## config.mk

```make
export PLATFORM = asap7
export DESIGN_NAME = alu_exec_flat
export DESIGN_NICKNAME = d
export VERILOG_FILES = /design/src/rtl/alu_exec_if.sv /design/src/rtl/alu_exec.sv /design/src/flat_wrapper.sv
export SDC_FILE = /design/constraint.sdc
export NUM_CORES = 1
export LEC_CHECK = 0
export ABC_AREA = 1
export BUFFER_PORTS_ARGS = -buffer_cell BUFx2_ASAP7_75t_R
export CAP_MARGIN = 20
export CELL_PAD_IN_SITES_DETAIL_PLACEMENT = 0
export CELL_PAD_IN_SITES_GLOBAL_PLACEMENT = 1
export CORE_UTILIZATION = 42
export CORNER = WC
export DETAILED_ROUTE_END_ITERATION = 10
export PLACE_DENSITY = 0.8
export SLEW_MARGIN = 0
export SYNTH_ARGS = -nofsm -noshare
export SYNTH_HDL_FRONTEND = slang
export SYNTH_SLANG_ARGS = --single-unit
```

## constraint.sdc

```tcl
# times in ps, capacitances in fF
create_clock -name clk -period 850 [get_ports clk]
set_clock_uncertainty 15 [all_clocks]
set_input_delay 255 -clock clk [delete_from_list [all_inputs] [get_ports clk]]
set_output_delay 255 -clock clk [all_outputs]
set_load 2 [all_outputs]
```

## src/rtl/alu_exec_if.sv

```systemverilog
// ============================================================================
// Module  : alu_exec_if
// Valid/ready operand and result bus for the alu_exec execute stage.
// Revision: 1.0
// ============================================================================
`default_nettype none

interface alu_exec_if #(
  parameter int WIDTH = 32
);
  logic             in_valid;
  logic             in_ready;
  logic [3:0]       operation;
  logic [WIDTH-1:0] a;
  logic [WIDTH-1:0] b;
  logic             out_valid;
  logic             out_ready;
  logic [WIDTH-1:0] result;
  logic             zero;
  logic             illegal;
  logic             busy;

  modport master (
    output in_valid, operation, a, b, out_ready,
    input  in_ready, out_valid, result, zero, illegal, busy
  );

  modport slave (
    input  in_valid, operation, a, b, out_ready,
    output in_ready, out_valid, result, zero, illegal, busy
  );
endinterface

`default_nettype wire

```

## src/rtl/alu_exec.sv

```systemverilog
// ============================================================================
// Module  : alu_exec
// Registered ALU execute stage with a one-entry result register and valid/ready
// handshake. Define ALU_MULT_EN to add op 1000 (iterative unsigned multiply).
// Revision: 1.0
// ============================================================================
`default_nettype none

module alu_exec #(
  parameter int WIDTH = 32
) (
  input  wire logic   clk,
  input  wire logic   rst_n,
  alu_exec_if.slave   bus
);

  localparam logic [1:0] c_st_idle = 2'd0;
  localparam logic [1:0] c_st_hold = 2'd1;
  localparam logic [1:0] c_st_mul  = 2'd2;

  localparam logic [3:0] c_op_and = 4'b0000;
  localparam logic [3:0] c_op_or  = 4'b0001;
  localparam logic [3:0] c_op_add = 4'b0010;
  localparam logic [3:0] c_op_sub = 4'b0110;
  localparam logic [3:0] c_op_slt = 4'b0111;
  localparam logic [3:0] c_op_nor = 4'b1100;

  logic [1:0]       r_state;
  logic [WIDTH-1:0] r_result;
  logic             r_zero;
  logic             r_illegal;

  logic             w_in_ready;
  logic             w_xfer;
  logic [WIDTH-1:0] w_res;
  logic             w_illegal;

`ifdef ALU_MULT_EN
  localparam logic [3:0] c_op_mul = 4'b1000;
  localparam int         CW       = $clog2(WIDTH + 1);
  localparam logic [CW-1:0] c_cnt_last = CW'(WIDTH);

  logic [CW-1:0]    r_cnt;
  logic [WIDTH-1:0] r_mcand;
  logic [WIDTH-1:0] r_mplier;
  logic [WIDTH-1:0] r_acc;
`endif

  always_comb begin
    w_in_ready = 1'b0;
    case (r_state)
      c_st_idle: w_in_ready = 1'b1;
      c_st_hold: w_in_ready = bus.out_ready;
      default:   w_in_ready = 1'b0;
    endcase
  end

  assign w_xfer = bus.in_valid & w_in_ready;

  always_comb begin
    w_res     = '0;
    w_illegal = 1'b0;
    case (bus.operation)
      c_op_and: w_res = bus.a & bus.b;
      c_op_or:  w_res = bus.a | bus.b;
      c_op_add: w_res = bus.a + bus.b;
      c_op_sub: w_res = bus.a - bus.b;
      c_op_slt: w_res = {{(WIDTH-1){1'b0}}, ($signed(bus.a) < $signed(bus.b))};
      c_op_nor: w_res = ~(bus.a | bus.b);
`ifdef ALU_MULT_EN
      c_op_mul: w_res = '0;
`endif
      default:  w_illegal = 1'b1;
    endcase
  end

  always_ff @(posedge clk or negedge rst_n) begin
    if (!rst_n) begin
      r_state   <= c_st_idle;
      r_result  <= '0;
      r_zero    <= 1'b0;
      r_illegal <= 1'b0;
`ifdef ALU_MULT_EN
      r_cnt     <= '0;
      r_mcand   <= '0;
      r_mplier  <= '0;
      r_acc     <= '0;
`endif
    end else if (w_xfer) begin
`ifdef ALU_MULT_EN
      if (bus.operation == c_op_mul) begin
        r_state  <= c_st_mul;
        r_cnt    <= '0;
        r_mcand  <= bus.a;
        r_mplier <= bus.b;
        r_acc    <= '0;
      end else
`endif
      begin
        r_state   <= c_st_hold;
        r_result  <= w_res;
        r_zero    <= (w_res == '0);
        r_illegal <= w_illegal;
      end
    end else if (r_state == c_st_hold) begin
      if (bus.out_ready) begin
        r_state <= c_st_idle;
      end
`ifdef ALU_MULT_EN
    end else if (r_state == c_st_mul) begin
      // One partial product per cycle; the extra cycle at c_cnt_last commits it.
      if (r_cnt == c_cnt_last) begin
        r_state   <= c_st_hold;
        r_result  <= r_acc;
        r_zero    <= (r_acc == '0);
        r_illegal <= 1'b0;
      end else begin
        if (r_mplier[0]) begin
          r_acc <= r_acc + r_mcand;
        end
        r_mcand  <= r_mcand << 1;
        r_mplier <= r_mplier >> 1;
        r_cnt    <= r_cnt + CW'(1);
      end
`endif
    end else if (r_state != c_st_idle) begin
      r_state <= c_st_idle;
    end
  end

  assign bus.in_ready  = w_in_ready;
  assign bus.out_valid = (r_state == c_st_hold);
  assign bus.result    = r_result;
  assign bus.zero      = r_zero;
  assign bus.illegal   = r_illegal;
`ifdef ALU_MULT_EN
  assign bus.busy      = (r_state == c_st_mul);
`else
  assign bus.busy      = 1'b0;
`endif

endmodule

`default_nettype wire

```

## src/flat_wrapper.sv

```systemverilog
// flat-port wrapper written by rule: the top's interface ports become plain ports
module alu_exec_flat 
#(
  parameter int WIDTH = 32
)
  (clk, rst_n, bus_in_valid, bus_operation, bus_a, bus_b, bus_out_ready, bus_in_ready, bus_out_valid, bus_result, bus_zero, bus_illegal, bus_busy);
  alu_exec_if #(.WIDTH(WIDTH)) bus_i ();
  input  wire logic clk;
  input  wire logic rst_n;
  input wire logic [$bits(bus_i.in_valid)-1:0] bus_in_valid;
  input wire logic [$bits(bus_i.operation)-1:0] bus_operation;
  input wire logic [$bits(bus_i.a)-1:0] bus_a;
  input wire logic [$bits(bus_i.b)-1:0] bus_b;
  input wire logic [$bits(bus_i.out_ready)-1:0] bus_out_ready;
  output wire logic [$bits(bus_i.in_ready)-1:0] bus_in_ready;
  output wire logic [$bits(bus_i.out_valid)-1:0] bus_out_valid;
  output wire logic [$bits(bus_i.result)-1:0] bus_result;
  output wire logic [$bits(bus_i.zero)-1:0] bus_zero;
  output wire logic [$bits(bus_i.illegal)-1:0] bus_illegal;
  output wire logic [$bits(bus_i.busy)-1:0] bus_busy;
  assign bus_i.in_valid = bus_in_valid;
  assign bus_i.operation = bus_operation;
  assign bus_i.a = bus_a;
  assign bus_i.b = bus_b;
  assign bus_i.out_ready = bus_out_ready;
  assign bus_in_ready = bus_i.in_ready;
  assign bus_out_valid = bus_i.out_valid;
  assign bus_result = bus_i.result;
  assign bus_zero = bus_i.zero;
  assign bus_illegal = bus_i.illegal;
  assign bus_busy = bus_i.busy;
  alu_exec #(.WIDTH(WIDTH)) u_core (.clk(clk), .rst_n(rst_n), .bus(bus_i));
endmodule
```

# == Word level (Yosys, flattened, before mapping) ==
# Index checks and enable logic that the tools add are counted.
# word_totals
in_bits,72
regBits,36
wordCells,32
out_inout_bits,37
# classes
addsub,2
order_cmp,1
n_reduce_logical,7
eq_ne,7
n_bitwise,4
n_mux,7
# op_table
operator,n
$pmux W32 S6,1
$add A32 B32 Y32,1
$and A32 B32 Y32,1
$logic_not A32 Y1,1
$lt A32 B32 Y1,1
$not A32 Y32,1
$or A32 B32 Y32,1
$sub A32 B32 Y32,1
$eq A4 B3 Y1 const B,2
$mux W2,4
$reduce_or A6 Y1,1
$eq A4 B1 Y1 const B,1
$eq A4 B2 Y1 const B,1
$eq A4 B4 Y1 const B,1
$logic_not A4 Y1,1
$ne A3 B2 Y1 const B,1
$reduce_bool A3 Y1,1
$eq A2 B1 Y1 const B,1
$logic_not A2 Y1,1
$pmux W1 S2,1
$reduce_and A2 Y1,1
$reduce_bool A2 Y1,1
$and A1 B1 Y1,1
$mux W1,1

# == Depth between registers and ports, before layout ==
# Gate-level depths: netlist (run 1).
# depth
word_depth,5
ltp_mapped,24
mapped_depth_nobuf,24

# == Least setup slack after synthesis (run 1) ==
# OpenSTA, ideal clock, no wires.
# synth_timing
path_type,input port to flip-flop
startpoint,in bus_a[2]
endpoint,"reg u_core.r_zero, in the netlist u_core.bus.zero"
cell_stages,22
arrival_time_ps,914.1
setup_slack_ps,-92.3
setup_time_ps,13.3
n_path_buf,0
t_required_ps,821.7
path_cell_list,XNOR2x2 > AOI21x1 > INVx2 > OAI21x1 > AOI21x1 > OAI21x1 > NAND2x1 > AND2x4 > AOI21x1 > MAJx2 > FAx1 > OR3x1 > NAND3x1 > NOR2x1 > NAND3x1 > NOR3x1 > NAND2x1 > NOR3x1 > NAND3x1 > NOR2x1 > NAND2x1 > OAI21x1
# synth_via
elab_chain_cells,4
word_cells_on_any_way,8
classes_between,2 x add/sub; 1 x order compare; 1 x mux; 3 x bitwise; 1 x reduce/logical
# synth_rtl
item,line_no,source
"start, declared",flat_wrapper.sv:12,input wire logic [$bits(bus_i.a)-1:0] bus_a;
branches (longest 2 deep; another with $sub A32 B32 Y32),--,
$pmux W32 S6 (*),alu_exec.sv:63,case (bus.operation)
$logic_not A32 Y1 (*),alu_exec.sv:102,r_zero <= (w_res == '0);
"end signal, assigned",alu_exec.sv:102,
"end, declared",alu_exec.sv:30,logic r_zero;
# Every way passes the cells marked *.
# A chain may end at the register's enable or synchronous reset.

# == Final worst setup path (run 1) ==
# Ends and elaborated chain as after synthesis.

==> impl_results.md, run 1 <==
- Maximum VDD drop: 0.690 mV
- Initial DRC count: 158
- R2r worst-path depth: 14
- Sink Count: 35
- M4 Wirelength: 351 um
- CP peak stage delay: 61 ps
- Hold path endpoint: u_core.bus.result[2]
- Hold Crit Class: flop to flop
- Routed length per instance: 1.98 um
- Gate power share: 73.6%
- Number of remaining DRC errors: 0
- Row Count: 63
- Skew-Pair Late Insertion Delay: 78 ps
- Pwr Density: 1510 nW/um^2
- M2 wire length: 1.31 mm
- Top delay family on crit path: simple AND/OR/NAND/NOR gates
- Register bit count reported by yosys: 35
- Ports: 109
- RR Startpoint: u_core.r_state[0]
- Final Cycle Share: 101%
- H-tree levels: 2
- CTS tree: done
- Setup crit start kind: input port
- Final net count: 1,620
- Share of cells above drive strength 1: 33.5%
- Slew Limit Fails: 0
- Port bufs: 107
- Failing checks: negative setup slack
- Root Buffer: BUFx4
- First drt pass iteration count: 4
- Mean number of vias per cell: 6.71
- Lkg Pwr: 1620 nW
- Design area: 152 um^2
- Initial Util: 42.6%
- CTS buffer count: 5
- Worst Path Buf+Inv: 2
- Max Cap Viol: 0
- Detailed Place HPWL: 2.97 mm
- Vias in the first global route: 10,100
- Antenna viol nets, final: 0
- Required time of the critical path: 907 ps
- Dpl cell area: 151 um^2
- Die Ht: 19.2 um
- Commonest cells after routing, fill and taps aside: BUFx2 (297), INVx1 (192), NAND2x1 (171)
- Clk slew on worst S/H paths: 31 ps
- DP Worst Slack: -102 ps
- Worst Path Arrival: 913 ps
- Primary FF master, synth: DFFASRHQNx1
- Ys async rst share: 100%
- Count of different cell masters after synthesis: 40
- Internal power: 115 uW
- WS Path Type: input port to flop
- Post-layout minimum cycle time: 856 ps
- Core Region: 292 um^2
- Register area share after synthesis: 10.7%
- Final setup margin: -6.21 ps
- Worst Hold Launch: u_core.bus.result[2]
- Most common cell after layout, fill and taps aside: BUFx2
- Worst-case register-to-register setup slack: 372 ps
- Vias: 11,200
- Synth Instances: 1,209
- Slowest CP cell: XNOR2x2
- Clock power share: 11.8%
- Placer Congestion: 0.633
- Fin Hold WS: 74.2 ps
- Status: finished with violations
- First-pass GRT wire length: 5.10 mm
- Clock buffer depth: 2
- Routed wl M3: 1.59 mm
- Cell Area, Synth: 124 um^2
- Final wirelength: 3.31 mm
- Gr ovfl total: 0
- Finish-stage setup viols: 1
- Sequential Power Share: 14.6%
- Measured slew at the worst slew-check pin: 232 ps
- Synthesized area per cell: 0.103 um^2
- R2r endpoint: u_core.bus.zero
- Slew HR: 27.5%
- # diodes: 0
- Hold Crit Depth: 1
- Yosys Warn Count: 1
- Area Growth Syn to Fin: 22.6%
- Width of the die: 19.2 um
- Total track usage: 10.9%
- Max FO, Critical Path: 4
- Net Sw Power: 113 uW
- Largest net degree at the start of global routing: 55
- Die ar.: 369 um^2
- RSZ-0062 raised after global routing: yes
- Hold Vio Cnt, Final: 0
- Fmax: 1170 MHz
- Setup crit end kind: flop
- Switching Fraction: 49.1%
- Post-CTS Hold Fix Bufs: 0
- Critical-path cell list: BUFx2 > XNOR2x2 > AOI21x1 > INVx2 > OAI21x1 > AOI21x1 > OAI21x1 > NAND2x1 > AND2x4 > AOI21x1 > MAJx2 > FAx1 > OR3x1 > NAND3x1 > NOR2x1 > NAND3x1 > NOR3x1 > NAND2x1 > NOR3x1 > NAND3x1 > NOR2x1 > NAND2x1 > OAI21x1
==> metal layers <==
metal | GRT usage, % | share of wire, %
M2 | 27.1 | 40
M3 | 22.4 | 48
M4 | 1.73 | 11
M5 | 1.47 | 1.9
M6 | 0 | 0
M7 | 0 | 0
==> cell usage after synthesis, drive strengths merged, types with 9 or more instances <==
cell / number / area, um^2
AO21: 76 / 6.65
OAI21: 138 / 16.1
XNOR2: 16 / 2.62
OR2: 14 / 1.22
AND3: 9 / 0.787
NOR2: 166 / 14.8
AOI21: 136 / 15.9
XOR2: 35 / 5.61
BUF: 23 / 1.90
NAND3: 21 / 3.37
OA21: 15 / 1.53
INV: 207 / 9.27
DFFASRHQN: 35 / 13.3
NAND2: 175 / 15.5
AND2: 82 / 7.35
==> area by class of cell <==
cell class | count | area (um^2)
clock buffers | 7 | 0.889
fillers | 1792 | 140
inverters | 207 | 9.29
multi-input cells | 942 | 100
flip-flops and latches | 35 | 13.3
well taps | 126 | 3.67
tie cells | 36 | 1.57
repair buffers | 318 | 23.7
==> state kept, by name, indices dropped and copies added, names as in the netlist <==
name and flops:
u_core.bus.illegal 1, u_core.bus.result 32, u_core.bus.zero 1, u_core.r_state 1
==> cell families (layout without fill, tap and decap cells) <==
group                      Yosys count  after routing  synth area share (%)
adders and majority gates           11             11                  1.34
and+or+nand+nor                    484            484                  36.2
xor gates and xnor gates            51             51                  6.63
buffers and inverters              230            532                  8.98
AOI/OAI and AO/OA                  396            396                  36.1
other                                2             36                0.0704
DFF                                 35             35                  10.7
==> power by group through the flow <==
stage | clock network, mW | registers [mW] | logic (mW)
3_5_place_dp | 0 | 0.0343 | 0.168
3_3_place_gp | 0 | 0.0342 | 0.166
2_1_floorplan | 0 | 0.0341 | 0.121
5_1_grt | 0.0289 | 0.0337 | 0.177
4_1_cts | 0.0275 | 0.0336 | 0.168
6_report | 0.0271 | 0.0335 | 0.169
==> how the worst max path moves through the flow <==
stage	start	end	slack, ps	cells after the start
6_report	bus_a[2]	u_core.bus.zero	-6	23
5_1_grt	bus_a[24]	u_core.bus.zero	-35	24
4_1_cts	bus_a[24]	u_core.bus.zero	-9	24
3_5_place_dp	bus_b[28]	u_core.bus.zero	-102	25
3_3_place_gp	bus_b[28]	u_core.bus.zero	-99	25
2_1_floorplan	bus_b[2]	u_core.bus.zero	-84	22
==> metrics by stage <==
step | cells | TNS [ps] | power (mW) | util [%]
after detailed placement | 1663 | -129 | 0.202 | 51.7
after global routing | 1671 | -35.5 | 0.239 | 52.2
final | 1671 | -6.21 | 0.229 | 52.2
after floorplan | 1243 | -83.9 | 0.155 | -
after global placement | 1663 | -121 | 0.201 | 51.7
after CTS | 1670 | -9.36 | 0.229 | 52.1
==> what timing repair did <==
item	4_1_cts	5_1_grt
gates resized for setup	4	3
setup buffers	0	1
endpoints found under the setup margin	1	1
pin swaps	0	2
No activity file was read; power rests on OpenSTA's default activity.
==> inputs of run 2 (changes only) <==
- CORE_ASPECT_RATIO: default -> 1.5
- SKIP_CTS_REPAIR_TIMING: default -> 1
==> run 2 against run 1 <==
  * Non-clock buffer count grew 16
  * The run still ends with negative setup slack unresolved
  * Global-route usage up 0.66 points
  * Die area up 0.39%
  * Sequential share of layout area shrank 0.12 points
  * Register-to-register slack got worse by 19 ps
  * Largest cell class unchanged
  * Cell area up 1.4%
  * Routed wire length grew 8.4%
  * Power up 1.6%
  * Via count grew 1.2%
  * Critical path type unchanged
==> impl_results.md, run 2 (same netlist as run 1, synthesis figures left out) <==
- Status: finished with violations
- Failing checks: negative setup slack
- Max reg flops: 32 (unchanged)
- Pwr Density: 1510 nW/um^2 (+0.20%)
- Fmax: 1160 MHz (-1.0%)
- Final wirelength: 3.58 mm (+8.4%)
- Lkg Pwr: 1640 nW (+1.3%)
- Required time of the critical path: 906 ps (about the same)
- Worst-case register-to-register setup slack: 353 ps (-19 ps)
- Hold Crit Class: flop to flop
- Most common cell after layout, fill and taps aside: BUFx2
- Hold Vio Cnt, Final: 0 (unchanged)
- Slew HR: 26.6% (-0.85 points)
- Final setup margin: -14.8 ps (-8.62 ps)
- Final Cycle Share: 102% (+1.0 points)
- First drt pass iteration count: 4 (unchanged)
- Setup crit start kind: input port
- Detailed Place HPWL: 3.21 mm (+8.3%)
- Worst setup path end: u_core.bus.zero
- Fin Hold WS: 74.5 ps (+0.332 ps)
- Slew Limit Fails: 0 (unchanged)
- Clock buffer depth: 2 (unchanged)
- RR Startpoint: u_core.r_state[0]
- Antenna viol nets, final: 0 (unchanged)
- Largest net degree at the start of global routing: 54 (-1.8%)
- Die ar.: 370 um^2 (+0.39%)
- Port bufs: 107 (unchanged)
- Mean number of vias per cell: 6.61 (-1.5%)
- Maximum VDD drop: 0.672 mV (-2.6%)
- Vias: 11,300 (+1.2%)
- Finish-stage setup viols: 1 (unchanged)
- Final net count: 1,636 (+0.99%)
- Number of remaining DRC errors: 0 (unchanged)
- CTS buffer count: 5 (unchanged)
- Clk slew on worst S/H paths: 31 ps (about the same)
- H-tree levels: 2 (unchanged)
- Initial DRC count: 128 (-19%)
- Placer Congestion: 0.634 (+0.19%)
- Total track usage: 11.6% (+0.66 points)
- Vias in the first global route: 10,600 (+4.5%)
- CTS tree: done
- Root Buffer: BUFx4
- CP Launch Point: bus_a[23]
- # diodes: 0 (unchanged)
- Max Cap Viol: 0 (unchanged)
- Ports: 109 (unchanged)
- Row Count: 77 (+22%)
- Share of cells above drive strength 1: 34.3% (+0.79 points)
- Setup TNS: -14.8 ps (-8.62 ps)
- Die Ht: 23.1 um (+20%)
- Post-layout minimum cycle time: 865 ps (+8.62 ps)
- Width of the die: 16.0 um (-16%)
- First-pass GRT wire length: 5.42 mm (+6.4%)
- R2r worst-path depth: 14 (unchanged)
- Power Total: 233 uW (+1.6%)
- WS Path Type: input port to flop
- Measured slew at the worst slew-check pin: 235 ps (+2.73 ps)
- Gr ovfl total: 0 (unchanged)
- Core Region: 291 um^2 (-0.45%)
- Sink Count: 35 (unchanged)
- Worst Path Arrival: 921 ps (+8 ps)
- R2r endpoint: u_core.bus.zero
- Initial Util: 42.8% (+0.19 points)
- Area Growth Syn to Fin: 24.3%
- RSZ-0062 raised after global routing: yes
- Routed length per instance: 2.09 um (+5.5%)
- Commonest cells after routing, fill and taps aside: BUFx2 (311), INVx1 (191), NAND2x1 (170)
- Max FO, Critical Path: 2 (-2)
- Skew-Pair Late Insertion Delay: 79 ps (about the same)
- Setup crit end kind: flop
[run 2: worst min path at each step]
stage          depth (start not counted)                  from                    to
6_report                               1  u_core.bus.result[2]  u_core.bus.result[2]
3_3_place_gp                           1  u_core.bus.result[2]  u_core.bus.result[2]
3_5_place_dp                           1  u_core.bus.result[2]  u_core.bus.result[2]
4_1_cts                                1  u_core.bus.result[2]  u_core.bus.result[2]
5_1_grt                                1  u_core.bus.result[2]  u_core.bus.result[2]
2_1_floorplan                          1  u_core.bus.result[2]  u_core.bus.result[2]
[run 2: layer usage]
| layer | vias to the layer above | wire, um | GRT usage (%) |
|---|---|---|---|
| M2 | 6117 | 1130 | 22.1 |
| M5 | 0 | 160 | 3.09 |
| M7 | - | 0 | 0 |
| M4 | 108 | 239 | 1.39 |
| M6 | 0 | 0 | 0 |
| M1 | 4550 | - | - |
| M3 | 572 | 2050 | 28.5 |
[run 2: where the power goes]
| group | leakage [nW] | switching (mW) | internal [mW] |
|---|---|---|---|
| clock | 15.8 | 0.0125 | 0.0153 |
| combinational | 1550 | 0.101 | 0.0690 |
| sequential | 71.2 | 0.00137 | 0.0322 |
[run 2: worst max-delay path: stages]
cell,delay [ps]
BUFx2,27
XOR2x2,55
NOR2x1,22
NAND2x1,32
NOR2x1,32
INVx1,21
NOR2x1,19
OAI21x1,16
NAND2x1,27
AND2x4,35
AOI21x1,17
MAJx2,38
FAx1,27
OR3x1,55
NAND3x1,23
NOR2x1,27
NAND3x1,27
NOR3x1,25
NAND2x1,26
NOR3x1,25
NAND3x1,30
NOR2x1,21
NAND2x1,21
OAI21x1,16
[run 2: through the flow]
stage / instance area [um^2] / std cells / utilization [%] / worst slack (ps)
detailed placement: 153 / 1704 / 52.6 / -114
floorplan: 126 / 1243 / - / -83.9
global route: 154 / 1716 / 53.1 / -31.6
finish: 154 / 1716 / 53.1 / -14.8
global placement: 153 / 1704 / 52.6 / -102
CTS: 154 / 1712 / 52.9 / -29.6
[run 2: cell type report]
| class | count | area, um^2 |
|---|---|---|
| multi-input cells | 942 | 100 |
| clock buffers | 8 | 0.933 |
| fillers | 1783 | 136 |
| tie cells | 36 | 1.57 |
| flip-flops and latches | 35 | 13.3 |
| repair buffers | 334 | 24.8 |
| inverters | 207 | 9.30 |
| well taps | 154 | 4.49 |
==> inputs of run 3 (changes only) <==
- SKIP_CTS_REPAIR_TIMING: 1 -> default
==> run 3 against run 2 <==
  * The flow still finishes with violations (negative setup slack)
  * Sequential power barely moved
  * Count of clock-buffer cells in the layout did not move
  * Power barely moved
  * Largest power group unchanged
  * Die area did not move
  * Worst setup slack got worse by 0.90 ps
  * Routed wire length rose by 0.31%
  * Non-clock buffer count fell by 1
  * Critical endpoint unchanged
  * Combinational power barely moved
  * Clock power barely moved
  * Worst hold slack barely moved
==> impl_results.md, run 3 (same netlist as run 1, synthesis figures left out) <==
- Status: finished with violations
- Clock power share: 11.9% (about the same)
- Detailed Place HPWL: 3.21 mm (unchanged)
- Power Total: 233 uW (about the same)
- Most common cell after layout, fill and taps aside: BUFx2
- Clk slew on worst S/H paths: 31 ps (about the same)
- Worst Path Arrival: 921 ps (about the same)
- Post-layout minimum cycle time: 866 ps (+0.904 ps)
- Gr ovfl total: 0 (unchanged)
- Critical-path cell list: BUFx2 > BUFx2 > AND2x4 > AOI21x1 > INVx1 > AOI21x1 > OAI21x1 > OAI21x1 > NAND2x1 > AND2x4 > AOI21x1 > MAJx2 > FAx1 > OR3x1 > NAND3x1 > NOR2x1 > NAND3x1 > NOR3x1 > NAND2x1 > NOR3x1 > NAND3x1 > NOR2x1 > NAND2x1 > OAI21x1
- Commonest cells after routing, fill and taps aside: BUFx2 (310), INVx1 (191), NAND2x1 (171)
- Root Buffer: BUFx4
- Number of remaining DRC errors: 0 (unchanged)
- Required time of the critical path: 906 ps (about the same)
- First-pass GRT wire length: 5.43 mm (+0.15%)
- Routed length per instance: 2.09 um (+0.37%)
- H-tree levels: 2 (unchanged)
- Area Growth Syn to Fin: 24.2% (about the same)
- Initial DRC count: 104 (-19%)
- Max FO, Critical Path: 2 (unchanged)
- Skew-Pair Late Insertion Delay: 79 ps (about the same)
- Failing checks: negative setup slack
- Hold Vio Cnt, Final: 0 (unchanged)
- Slowest CP cell: OR3x1
- Setup TNS: -15.7 ps (-0.904 ps)
- Internal power: 116 uW (about the same)
- Mean number of vias per cell: 6.62 (+0.16%)
- Slew Limit Fails: 0 (unchanged)
- Pwr Density: 1510 nW/um^2 (about the same)
- Maximum VDD drop: 0.666 mV (-0.86%)
- Gate power share: 73.7% (about the same)
- Total track usage: 11.6% (+0.022 points)
- Hold Crit Class: flop to flop
- Max Cap Viol: 0 (unchanged)
- Sink Count: 35 (unchanged)
- Width of the die: 16.0 um (unchanged)
- First drt pass iteration count: 4 (unchanged)
- Setup crit start kind: input port
- Vias in the first global route: 10,600 (+0.066%)
- Setup crit end kind: flop
- Largest net degree at the start of global routing: 54 (unchanged)
- Post-CTS Hold Fix Bufs: 0
- Final Cycle Share: 102% (+0.11 points)
- Max reg flops: 32 (unchanged)
- CTS buffer count: 5 (unchanged)
- Final net count: 1,635 (-0.061%)
- Worst Path Buf+Inv: 3 (+1)
- Measured slew at the worst slew-check pin: 234 ps (-0.416 ps)
- Slew HR: 26.8% (+0.13 points)
- Top delay family on crit path: simple AND/OR/NAND/NOR gates
- Final wirelength: 3.59 mm (+0.31%)
- Die Ht: 23.1 um (unchanged)
- Core Region: 291 um^2 (unchanged)
- Die ar.: 370 um^2 (unchanged)
- Finish-stage setup viols: 1 (unchanged)
- Final setup margin: -15.7 ps (-0.904 ps)
- Row Count: 77 (unchanged)
- Ports: 109 (unchanged)
- CP peak stage delay: 55 ps (about the same)
- Fmax: 1160 MHz (-0.10%)
- DP Worst Slack: -114 ps (unchanged)
- Clock buffer depth: 2 (unchanged)
- Switching Fraction: 49.3% (about the same)
- # diodes: 0 (unchanged)
- Net Sw Power: 115 uW (about the same)
- Placer Congestion: 0.634 (unchanged)
- Share of cells above drive strength 1: 34.3% (-0.042 points)
- Lkg Pwr: 1640 nW (about the same)
- CTS tree: done
- Initial Util: 42.8% (unchanged)
- Antenna viol nets, final: 0 (unchanged)
- WS Path Type: input port to flop
- RSZ-0062 raised after global routing: yes
- Vias: 11,400 (+0.11%)
- Sequential Power Share: 14.4% (about the same)
- Port bufs: 107 (unchanged)
## run 3: cell count changes in the layout (fill, tap and decap cells not counted), sizes merged
cell,previous run,this run
BUF,342,341
## run 3: stage by stage
stage | std cells | util (%) | instance area [um^2] | hold WS, ps
5_1_grt | 1715 | 53.1 | 154 | 79.1
4_1_cts | 1715 | 53.1 | 154 | 76.5
3_3_place_gp | 1704 | 52.6 | 153 | 74.6
3_5_place_dp | 1704 | 52.6 | 153 | 76.7
2_1_floorplan | 1243 | - | 126 | 66.4
6_report | 1715 | 53.1 | 154 | 74.5
## run 3: layout make-up
cell class,instances,area (um^2)
Clock buffer,8,0.933
Fill cell,1791,136
Inverter,207,9.30
Multi-Input combinational cell,942,100
Sequential cell,35,13.3
Tap cell,154,4.49
Tie cell,36,1.57
Timing Repair Buffer,333,24.7
## run 3: repair_timing
item / in CTS / in global routing
endpoints found under the setup margin: 1 / 1
gates resized for setup: 7 / 3
setup buffers: 3 / 0
pin swaps: 4 / 2
## run 3: routing by layer
metal	wire [um]	global-route usage (%)	up-vias
M7	0	0	-
M4	228	1.29	100
M6	0	0	0
M2	1150	22.2	6154
M3	2060	28.6	558
M1	-	-	4547
M5	152	3.09	0
## run 3: final timing paths
path | from | end | slack, ps | cells past startpoint
min reg2reg | u_core.bus.result[2] | u_core.bus.result[2] | 75 | 1
min in group asynchronous | rst_n | u_core.bus.result[7] | 203 | 1
max | bus_a[12] | u_core.bus.zero | -16 | 24
max reg2reg | u_core.r_state[0] | u_core.bus.zero | 354 | 14
min | u_core.bus.result[2] | u_core.bus.result[2] | 75 | 1
max in group asynchronous | rst_n | u_core.bus.result[26] | 566 | 1
## run 3: power by group through the flow
stage	clock, mW	combinational (mW)	sequential (mW)
6_report	0.0277	0.172	0.0336
5_1_grt	0.0291	0.179	0.0338
4_1_cts	0.0279	0.171	0.0337
3_5_place_dp	0	0.170	0.0344
3_3_place_gp	0	0.169	0.0343
2_1_floorplan	0	0.121	0.0341
